**src/rtl/stage_sequencer.sv**
```systemverilog
// rtl/stage_sequencer.sv - launches decoder stages one at a time per granule and waits for each to finish.
// Optional watchdog on the WAIT state enabled by defining STAGE_SEQ_TIMEOUT_EN.
module stage_sequencer #(
  parameter int NUM_STAGES     = 8,
  parameter int NUM_GRANULES   = 2,
  parameter int TIMEOUT_CYCLES = 65535
) (
  input  logic                  clk,
  input  logic                  rst,
  input  logic                  frame_start,
  output logic [NUM_STAGES-1:0] stage_ready,
  input  logic [NUM_STAGES-1:0] stage_done,
  output logic [2:0]            active_stage,
  output logic                  granule_index,
  output logic                  frame_busy,
  output logic                  frame_done,
  output logic                  timeout_err,
  output logic [2:0]            timeout_stage
);

  if (NUM_STAGES < 2 || NUM_STAGES > 8 || NUM_GRANULES < 1 || NUM_GRANULES > 2 ||
      TIMEOUT_CYCLES < 1 || TIMEOUT_CYCLES > 65535) begin : g_param_check
    $error("stage_sequencer: parameter out of range");
  end

  typedef enum logic [1:0] {IDLE, LAUNCH, WAIT, DONE} state_t;

  state_t                  state, state_d;
  logic [2:0]              stage_d;
  logic                    granule_d;
  logic [NUM_STAGES-1:0]   ready_d;
  logic                    done_hit;
  logic                    expire;

  // Only the done bit of the stage being awaited counts, and only while waiting.
  assign done_hit = (state == WAIT) &&
                    |(stage_done & (NUM_STAGES'(1) << active_stage));

  always_comb begin
    state_d   = state;
    stage_d   = active_stage;
    granule_d = granule_index;
    ready_d   = '0;
    unique case (state)
      IDLE: begin
        if (frame_start) begin
          state_d   = LAUNCH;
          stage_d   = 3'd0;
          granule_d = 1'b0;
          ready_d   = NUM_STAGES'(1);
        end
      end
      LAUNCH: state_d = WAIT;
      WAIT: begin
        if (done_hit) begin
          if (active_stage != 3'(NUM_STAGES - 1)) begin
            stage_d = active_stage + 3'd1;
            state_d = LAUNCH;
          end else if (granule_index != 1'(NUM_GRANULES - 1)) begin
            granule_d = granule_index + 1'b1;
            stage_d   = 3'd0;
            state_d   = LAUNCH;
          end else begin
            state_d = DONE;
          end
          if (state_d == LAUNCH) ready_d = NUM_STAGES'(1) << stage_d;
        end else if (expire) begin
          state_d = IDLE;
        end
      end
      DONE:    state_d = IDLE;
      default: state_d = IDLE;
    endcase
  end

  // Outputs are registered from the next-state values so they line up with the state.
  always_ff @(posedge clk) begin
    if (rst) begin
      state         <= IDLE;
      stage_ready   <= '0;
      active_stage  <= 3'd0;
      granule_index <= 1'b0;
      frame_busy    <= 1'b0;
      frame_done    <= 1'b0;
    end else begin
      state         <= state_d;
      stage_ready   <= ready_d;
      active_stage  <= stage_d;
      granule_index <= granule_d;
      frame_busy    <= (state_d != IDLE);
      frame_done    <= (state_d == DONE);
    end
  end

`ifdef STAGE_SEQ_TIMEOUT_EN
  logic [15:0] wait_cnt;

  // A done arriving in the expiry cycle wins over the watchdog.
  assign expire = (state == WAIT) && !done_hit &&
                  (wait_cnt == 16'(TIMEOUT_CYCLES - 1));

  always_ff @(posedge clk) begin
    if (rst) begin
      wait_cnt      <= 16'd0;
      timeout_err   <= 1'b0;
      timeout_stage <= 3'd0;
    end else begin
      if (state == LAUNCH) begin
        wait_cnt <= 16'd0;
      end else if (state == WAIT && !done_hit) begin
        wait_cnt <= wait_cnt + 16'd1;
      end
      if (state == IDLE && frame_start) begin
        timeout_err   <= 1'b0;
        timeout_stage <= 3'd0;
      end else if (expire) begin
        timeout_err   <= 1'b1;
        timeout_stage <= active_stage;
      end
    end
  end
`else
  assign expire        = 1'b0;
  assign timeout_err   = 1'b0;
  assign timeout_stage = 3'd0;
`endif

endmodule

```
**config.mk**
```make
export PLATFORM = ihp-sg13g2
export DESIGN_NAME = stage_sequencer
export DESIGN_NICKNAME = d
export VERILOG_FILES = /design/src/rtl/stage_sequencer.sv
export SDC_FILE = /design/constraint.sdc
export NUM_CORES = 1
export LEC_CHECK = 0
export BUFFER_PORTS_ARGS = -buffer_cell sg13g2_buf_4
export CORE_AREA = 18 18 81 84
export DETAILED_ROUTE_END_ITERATION = 8
export DIE_AREA = 0 0 99 102
export PLACE_DENSITY = 0.68
export SLEW_MARGIN = 30
export SYNTH_ARGS = -nofsm -noshare
export SYNTH_HDL_FRONTEND = slang
export SYNTH_SLANG_ARGS = --single-unit
```
**constraint.sdc**
```tcl
create_clock -name clk -period 1.15 [get_ports clk]
set_input_delay 0.115 -clock clk [delete_from_list [all_inputs] [get_ports clk]]
set_output_delay 0.115 -clock clk [all_outputs]
set_load 0.02 [all_outputs]
```
==> impl_metrics.yaml, run 1 <==
drt:
  dr_total_vias: 762
  totalWireLength_um: 3000
  drt_iter0_drc: 59
  wl_per_cell_um: 20.3
  via_per_inst: 5.15
  antenna_left: 0
  drtPass1Iterations: 4
  drc: 0
setup_path:
  critPathCaptureType: "flop"
  rrSetupSlack_ns: 0.008
  worst-path-max-fanout: 7
  worstSetupStartpoint: "active_stage[1]$_SDFFE_PP0P_"
  setup.worst_path.class: "reg2reg"
  start_kind: "flop"
  r2r-start: "active_stage[1]$_SDFFE_PP0P_"
  critPathArrivalTime_ns: 1.22
  required_ns: 1.23
power:
  ir_worst_vdd_v: 0.00192
  power_mw: 1.12
  power.density_mw_per_mm2: 515
  leakage_nw: 125
synth:
  synth_cells: 93
  synth_warnings: 1
  synth_largest_area_cell: "dfrbpq_1"
  syn_area_per_cell_um2: 17.3
  syn_area_mm2: 0.00161
  ys.flop_type: "dfrbpq_1"
  yosys.area.top_type_share_pct: 48.6
  ys_seq_area_share_pct: 48.6
  synthDistinctLibCells: 27
  ys_seq_elements: 16
  synth.area.top_cells: "dfrbpq_1, nor3_1, mux2_1, and2_1, a21oi_1"
grt:
  grt_start_max_net_pins: 9
  grt_antenna_before_repair: 0
  grt_pass1_wl_um: 4870
  grt.total_usage_pct: 4.54
  grt-ovfl-total: 0
  grt_pass1_vias: 784
clock_network:
  htreeDepth: 2
  ctsHoldBuffers: 0
  path_clk_slew_ns: 0.06
  cts_root_buf: "buf_2"
  cts_tree: "built"
  cts_made_buffers: 5
  numClockSinks: 16
  clock_latency_ns: 0.19
  clk_path_buf_depth: 2
flow_run:
  drv_cap: 0
place:
  port_buffers: 24
  dp.cells: 135
  detailed_place_hpwl_um: 2400
  gp_congestion: 0.505
floorplanning:
  taps: 0
  die_w_um: 99
  initial_utilization_pct: 40.2
  fp.dieArea_mm2: 0.0101
  ios: 29
  core_area_mm2: 0.00401
  die_height_um: 102
  rows: 17
timing:
  hold_ws_ns: 0.141
  setup_viol: 0
  fanout_violations: 0
  finalHoldViolations: 0
  finClkSkew_ns: 0.0105
  worst_pin_slew_ns: 0.186
  fin_crit_sh_pct: 99.3
  final.setup.tns_ns: 0
  maxSlewViolCount: 0
  fin_crit_ns: 1.14
  rsz0062_at_grt: "true"
  fmax_ghz: 0.876
  slew_headroom_pct: 92.6
cells_and_area:
  drive_gt1_share_pct: 27.0
  final_common_cell: "buf_4"
  area_growth_pct: 34.6
  mostFrequentLayoutCells: "buf_4, tiehi, buf_1"
  diodes: 0
  fin_nets: 158
  stdcell_count: 148
outcome:
  outcome: "finished clean"
worst_hold_path:
  hp-class: "in2reg"
  hold_start: "frame_start"
-- kinds of logic after synthesis --
family / Yosys count / synth area share (%)
compound gates: 12 / 7.55
buf+inv: 13 / 9.46
flops: 16 / 48.6
mux: 6 / 8.00
other cells: 2 / 0.901
simple gates: 44 / 25.5
-- power breakdown --
group          switching, mW  internal (mW)
registers            0.00729          0.765
clock network          0.132          0.115
logic                 0.0486         0.0491
-- layout make-up --
| cell class | count | area [um^2] |
|---|---|---|
| Timing Repair Buffer | 38 | 459 |
| Fill cell | 240 | 1840 |
| Sequential cell | 16 | 787 |
| Clock buffer | 8 | 67.1 |
| Inverter | 4 | 25.4 |
| Multi-Input combinational cell | 62 | 684 |
| Tie cell | 20 | 145 |
-- worst paths after layout --
check                                      end  cells after the start
setup / recovery  active_stage[1]$_SDFFE_PP0P_                      6
hold / removal           frame_busy$_SDFF_PP0_                      3
setup reg to reg  active_stage[1]$_SDFFE_PP0P_                      6
hold reg to reg      stage_ready[0]$_SDFF_PP0_                      1
-- critical path, cell delays in order (launching register included) --
cell      delay [ns]
dfrbpq_2        0.23
mux2_1          0.18
mux2_1          0.14
or3_1           0.16
nand3_1         0.06
buf_4           0.10
mux2_1          0.17
-- repair_timing --
item | CTS | global route
endpoints found under the setup margin | 1 | 10
setup buffers | 0 | 5
pin swaps | 0 | 0
resized for setup | 1 | 4
-- registers in the layout (all words and copies together) (netlist names) --
register	flops
stage_ready	8
state	2
frame_busy	1
granule_index	1
active_stage	3
frame_done	1
-- through the flow --
stage	cell area (um^2)	util, %	setup slack (ns)
final	2170	54.1	0.00816
after global routing	2170	54.1	-0.0460
after CTS	2100	52.4	0.00528
after detailed placement	2030	50.6	0.0257
after global placement	2030	50.6	0.0461
after floorplan	1740	-	0.0411
-- routing by layer --
metal | global-route usage [%] | part of all wire [%] | vias up | wire length, um
Metal1 | - | - | 415 | -
Metal2 | 12.1 | 57 | 335 | 1720
Metal3 | 6.61 | 41 | 12 | 1240
Metal4 | 0 | 1.2 | 0 | 36
Metal5 | 0 | 0 | - | 0
-- Yosys cell counts (all sizes together), types with 2 or more instances --
cell type   n
a21o        2
a21oi       6
and2        6
buf         9
dfrbpq     16
inv         4
mux2        5
nand2       4
nand2b      4
nand3       3
nand3b      3
nor2        4
nor2b       4
nor3       11
nor4        2
o21ai       4
Power figures use the tool's default switching activity.
==> inputs of run 2 (changes only) <==
--- a/config.mk
+++ b/config.mk
@@ -5,11 +5,12 @@
 export SDC_FILE = /design/constraint.sdc
 export NUM_CORES = 1
 export LEC_CHECK = 0
+export ABC_AREA = 1
 export BUFFER_PORTS_ARGS = -buffer_cell sg13g2_buf_4
 export CORE_AREA = 18 18 81 84
 export DETAILED_ROUTE_END_ITERATION = 8
 export DIE_AREA = 0 0 99 102
-export PLACE_DENSITY = 0.68
+export PLACE_DENSITY = 0.65
 export SLEW_MARGIN = 30
 export SYNTH_ARGS = -nofsm -noshare
 export SYNTH_HDL_FRONTEND = slang
==> run 2 against run 1 <==
Total power down 5.4%. Clock power shrank 19%. Non-clock buffer count rose by 7. Largest cell class unchanged. Synthesized cell count grew 5.4%.
==> impl_metrics.yaml, run 2 <==
clock_network:
  cts_root_buf: "buf_2"
  htreeDepth: 2
  cts_tree: "built"
  path_clk_slew_ns: 0.05
  clk_path_buf_depth: 2
  clock_latency_ns: 0.18
  numClockSinks: 16
  cts_made_buffers: 5
timing:
  rsz0062_at_grt: "true"
  fanout_violations: 0
  fin_crit_ns: 1.13
  finClkSkew_ns: 0.00535
  setup_viol: 0
  fmax_ghz: 0.884
  maxSlewViolCount: 0
  slew_headroom_pct: 90.2
  worst_pin_slew_ns: 0.247
  fin_crit_sh_pct: 98.4
  hold_ws_ns: 0.0690
  finalHoldViolations: 0
grt:
  grt_antenna_before_repair: 0
  grt_pass1_wl_um: 4380
  grt-ovfl-total: 0
  grt.total_usage_pct: 4.20
  grt_pass1_vias: 699
  grt_start_max_net_pins: 9
synth:
  synth.area.top_cells: "dfrbpq_1, nand2_1, nand3_1, inv_1, nand2_2"
  ys_seq_elements: 16
  synth_cells: 98
  synth.most_common_cell: "nand2_1"
  synth_largest_area_cell: "dfrbpq_1"
  synth_commonest_cells: "nand2_1, dfrbpq_1, nand3_1, inv_1, nor2_1"
  yosys.area.top_type_share_pct: 52.2
  syn_area_mm2: 0.00150
  synth_warnings: 1
  ys.flop_type: "dfrbpq_1"
  ys_seq_area_share_pct: 52.2
  synthDistinctLibCells: 18
  syn_area_per_cell_um2: 15.3
power:
  p_clk_share_pct: 19.0
  leakage_nw: 125
  pwr-share-comb_pct: 8.0
  netSwitchingPower_uw: 166
  sequentialPowerShare_pct: 72.9
  ir_worst_vdd_v: 0.00280
  p_int_uw: 890
  power.density_mw_per_mm2: 488
  switching_share_pct: 15.8
cells_and_area:
  largest-register: "stage_ready"
  area_growth_pct: 44.1
  fin_nets: 174
  stdcell_count: 161
  utilization_pct: 54.0
  final_common_cell: "buf_4"
  drive_gt1_share_pct: 33.5
  mostFrequentLayoutCells: "buf_4, nand2_1, buf_1"
  diodes: 0
  top_regs: "stage_ready: 8 flops, active_stage: 3 flops, state: 2 flops"
  largest_reg_flops: 8
place:
  dp.cells: 136
  detailed_place_hpwl_um: 2190
  gp_congestion: 0.472
  port_buffers: 24
floorplanning:
  fp.dieArea_mm2: 0.0101
  taps: 0
  rows: 17
  core_area_mm2: 0.00401
  initial_utilization_pct: 37.5
  die_w_um: 99
  die_height_um: 102
  ios: 29
drt:
  antenna_left: 0
  totalWireLength_um: 2980
  metal4WireLength_um: 34
  drc: 0
  wl_metal2_um: 1830
  metal3_wirelength_um: 1120
  via_per_inst: 4.58
  dr_total_vias: 737
  drt_iter0_drc: 75
  wl_per_cell_um: 18.5
  drtPass1Iterations: 4
setup_path:
  slowest_stage: "dfrbpq_2"
  worst_path_most_repeated_cell: "nand2_2"
  setup.worst_path.class: "reg2reg"
  r2r-start: "active_stage[0]$_SDFFE_PP0P_"
  required_ns: 1.20
  worstSetupStartpoint: "active_stage[0]$_SDFFE_PP0P_"
  critPathCaptureType: "flop"
  start_kind: "flop"
  worst-path-max-fanout: 7
  cpPeakStageDelay_ns: 0.24
  critPathArrivalTime_ns: 1.19
  crit_chain: "nand2_2, nor2b_2, nand2_1, nand2_2, nor2_2, a21oi_2, nand2_2, buf_8, nor3_2"
worst_hold_path:
  hold_start: "rst"
  hp-class: "in2reg"
outcome:
  outcome: "finished clean"
flow_run:
  drv_cap: 0
run 2: changes by cell type after synthesis, moves of 5 or more:
cell	previous run	this run
mux2_1	5	0
nand2_1	4	22
nor3_1	11	6
inv_1	2	10
nand2_2	0	5
and2_1	6	0
nand3_1	3	11
run 2: kinds of logic (layout without fill, tap and decap cells):
kind of cell    Yosys count  count (layout)  synth area share [%]
compound gates            7               7                  4.71
flops                    16              16                  52.2
buf+inv                  16              61                  9.78
other cells               2              20                 0.966
simple gates             57              57                  32.4
run 2: worst paths after layout:
kind                                 to  slack (ns)  cells after the start
max           stage_ready[3]$_SDFF_PP0_        0.02                      9
min          granule_index$_SDFFE_PP0P_        0.07                      2
max reg2reg   stage_ready[3]$_SDFF_PP0_        0.02                      9
min reg2reg   stage_ready[0]$_SDFF_PP0_        0.33                      3
run 2: layout make-up:
class	instances	area (um^2)
multi-input cells	64	586
clock buffers	5	45.4
inverters	11	74.4
repair buffers	45	524
tie cells	20	145
flip-flops and latches	16	789
fillers	241	1850
run 2: power groups by stage:
| stage | registers [mW] | logic (mW) | clock network [mW] |
|---|---|---|---|
| after floorplan | 0.785 | 0.0398 | 0 |
| after global placement | 0.780 | 0.0777 | 0 |
| after detailed placement | 0.781 | 0.0774 | 0 |
| after CTS | 0.770 | 0.0782 | 0.214 |
| after global routing | 0.770 | 0.0939 | 0.237 |
| final | 0.771 | 0.0847 | 0.201 |
run 2: through the flow:
stage | worst slack (ns) | setup TNS (ns) | instance area (um^2) | power [mW]
floorplan | 0.108 | 0 | 1630 | 0.824
global placement | 0.0527 | 0 | 1920 | 0.858
detailed placement | -0.0337 | -0.0337 | 1920 | 0.858
CTS | 0.00361 | 0 | 1970 | 1.06
global route | -0.0714 | -0.305 | 2160 | 1.10
finish | 0.0182 | 0 | 2160 | 1.06
run 2: worst max-delay path, delay by kind of cell, from the launching register on:
kind | cells | cell delay (ns)
AO/OA/AOI/OAI | 1 | 0.12
flip-flops | 1 | 0.24
buffers and inverters | 1 | 0.11
AND/OR/NAND/NOR | 7 | 0.52
run 2: repair_timing:
| item | in CTS | in global routing |
|---|---|---|
| setup buffers | 1 | 19 |
| pin swaps | 1 | 6 |
| endpoints found under the setup margin | 4 | 16 |
| hold buffers | 0 | 0 |
| resized for setup | 3 | 10 |
run 2: layer usage:
| layer | up-vias | GRT usage [%] | share of wire [%] |
|---|---|---|---|
| Metal1 | 424 | - | - |
| Metal2 | 300 | 10.8 | 61 |
| Metal3 | 13 | 6.43 | 37 |
| Metal4 | 0 | 0 | 1.1 |
| Metal5 | - | 0 | 0 |
==> inputs of run 3 (changes only) <==
--- a/config.mk
+++ b/config.mk
@@ -5,12 +5,12 @@
 export SDC_FILE = /design/constraint.sdc
 export NUM_CORES = 1
 export LEC_CHECK = 0
-export ABC_AREA = 1
+export ABC_AREA = 0
 export BUFFER_PORTS_ARGS = -buffer_cell sg13g2_buf_4
 export CORE_AREA = 18 18 81 84
 export DETAILED_ROUTE_END_ITERATION = 8
 export DIE_AREA = 0 0 99 102
-export PLACE_DENSITY = 0.65
+export PLACE_DENSITY = 0.68
 export SLEW_MARGIN = 30
 export SYNTH_ARGS = -nofsm -noshare
 export SYNTH_HDL_FRONTEND = slang
==> constraint.sdc (replaced) <==
create_clock -name clk -period 1.15 [get_ports clk]
set_input_delay 0 -clock clk [delete_from_list [all_inputs] [get_ports clk]]
set_output_delay 0 -clock clk [all_outputs]
set_load 0.1 [all_outputs]
==> run 3 against run 2 <==
Hold slack got worse by 0.048 ns. Via count increased by 5.6%. Count of clock-buffer cells in the layout increased by 3. Non-clock buffer count decreased by 6. First-iteration DRC count decreased by 20%. Clock skew decreased by 0.0037 ns. Combinational power increased by 69%. Critical path type unchanged. Largest cell class unchanged.
==> impl_metrics.yaml, run 3 (synthesis gave the netlist of run 1 again) <==
clock_network:
  cts_made_buffers: 5
  clock_latency_ns: 0.18
  cts_tree: "built"
  path_clk_slew_ns: 0.05
  ctsHoldBuffers: 0
  htreeDepth: 2
  cts_root_buf: "buf_2"
  numClockSinks: 16
  clk_path_buf_depth: 2
grt:
  grt_start_max_net_pins: 9
  grt_pass1_vias: 743
  grt_pass1_wl_um: 4800
  grt.total_usage_pct: 4.69
  grt_antenna_before_repair: 0
  grt-ovfl-total: 0
setup_path:
  start_kind: "flop"
  required_ns: 1.22
  rr_endpoint: "active_stage[0]$_SDFFE_PP0P_"
  rrSetupSlack_ns: 0.01
  critPathCaptureType: "flop"
  worstSetupStartpoint: "active_stage[1]$_SDFFE_PP0P_"
  r2r-start: "active_stage[1]$_SDFFE_PP0P_"
  setup.worst_path.class: "reg2reg"
  worst-path-max-fanout: 6
  endpoint: "active_stage[0]$_SDFFE_PP0P_"
  critPathArrivalTime_ns: 1.21
  reg2reg_depth: 5
timing:
  setup_viol: 0
  slew_headroom_pct: 92.0
  maxSlewViolCount: 0
  fin_crit_ns: 1.14
  finalHoldViolations: 0
  finClkSkew_ns: 0.00164
  worst_pin_slew_ns: 0.200
  rsz0062_at_grt: "true"
  hold_ws_ns: 0.0210
  fmax_ghz: 0.880
  fanout_violations: 0
  fin_crit_sh_pct: 98.8
floorplanning:
  die_w_um: 99
  core_area_mm2: 0.00401
  fp.dieArea_mm2: 0.0101
  taps: 0
  die_height_um: 102
  initial_utilization_pct: 40.2
  ios: 29
  rows: 17
drt:
  drt_iter0_drc: 60
  via_per_inst: 5.22
  dr_total_vias: 778
  drtPass1Iterations: 4
  antenna_left: 0
  drc: 0
  totalWireLength_um: 3160
  wl_per_cell_um: 21.2
worst_hold_path:
  hp-class: "in2reg"
  hold_start: "frame_start"
cells_and_area:
  fin_nets: 159
  area_growth_pct: 34.6
  largest_reg_flops: 8
  stdcell_count: 149
  largest-register: "stage_ready"
  drive_gt1_share_pct: 27.5
  diodes: 0
  mostFrequentLayoutCells: "buf_4, tiehi, buf_1"
  top_regs: "stage_ready: 8 flops, active_stage: 3 flops, state: 2 flops"
  final_common_cell: "buf_4"
power:
  power.density_mw_per_mm2: 535
  leakage_nw: 125
  ir_worst_vdd_v: 0.00256
outcome:
  outcome: "finished clean"
place:
  detailed_place_hpwl_um: 2530
  port_buffers: 24
  gp_congestion: 0.473
  dp.cells: 134
flow_run:
  drv_cap: 0
run 3: cell types whose count changed in the layout (fill, tap and decap cells not counted), sizes merged, moves of 6 or more:
cell / previous run / this run
inv: 11 / 4
nor2: 10 / 4
and2: 0 / 6
nand3: 11 / 3
nand2: 27 / 4
run 3: stage by stage:
step / util, % / TNS [ns] / area (um^2) / setup slack, ns / total power [mW]
after floorplan: - / -0.111 / 1750 / -0.0775 / 0.890
after global placement: 50.7 / 0 / 2030 / 0.0617 / 0.920
after detailed placement: 50.7 / 0 / 2030 / 0.0314 / 0.922
after CTS: 52.4 / 0 / 2100 / 0.00158 / 1.17
after global routing: 54.1 / -0.303 / 2170 / -0.0654 / 1.21
final: 54.1 / 0 / 2170 / 0.0133 / 1.16
run 3: final cells by class:
class	count	area, um^2
Fill cell	237	1840
Multi-Input combinational cell	62	673
Sequential cell	16	789
Tie cell	20	145
Timing Repair Buffer	39	468
Clock buffer	8	67.1
Inverter	4	25.4
run 3: per-layer routing:
| metal | vias up | track usage (%) | wire, um |
|---|---|---|---|
| Metal5 | - | 0 | 0 |
| Metal4 | 0 | 0.282 | 173 |
| Metal3 | 34 | 6.50 | 1210 |
| Metal2 | 327 | 12.6 | 1780 |
| Metal1 | 417 | - | - |
run 3: worst max-delay path, stage by stage, from the launching register on:
cell	delay [ns]
dfrbpq_2	0.22
mux2_1	0.18
mux4_1	0.21
nor3_2	0.12
nand2b_2	0.13
mux2_1	0.15
run 3: power by group:
part	total, mW	internal [mW]	switching, mW
registers	0.773	0.766	0.00736
clock network	0.243	0.115	0.128
logic	0.143	0.0500	0.0927
run 3: worst min path at each step:
stage | end | slack (ns) | cells past startpoint
2_1_floorplan | frame_busy$_SDFF_PP0_ | 0.12 | 2
3_3_place_gp | frame_busy$_SDFF_PP0_ | 0.21 | 3
3_5_place_dp | frame_busy$_SDFF_PP0_ | 0.21 | 3
4_1_cts | frame_busy$_SDFF_PP0_ | 0.008 | 3
5_1_grt | frame_busy$_SDFF_PP0_ | 0.004 | 3
6_report | frame_busy$_SDFF_PP0_ | 0.02 | 3
run 3: repair_timing:
item                                    4_1_cts  5_1_grt
endpoints found under the hold margin         0        0
resized for setup                             0        3
endpoints found under the setup margin        0        9
setup buffers                                 0        7
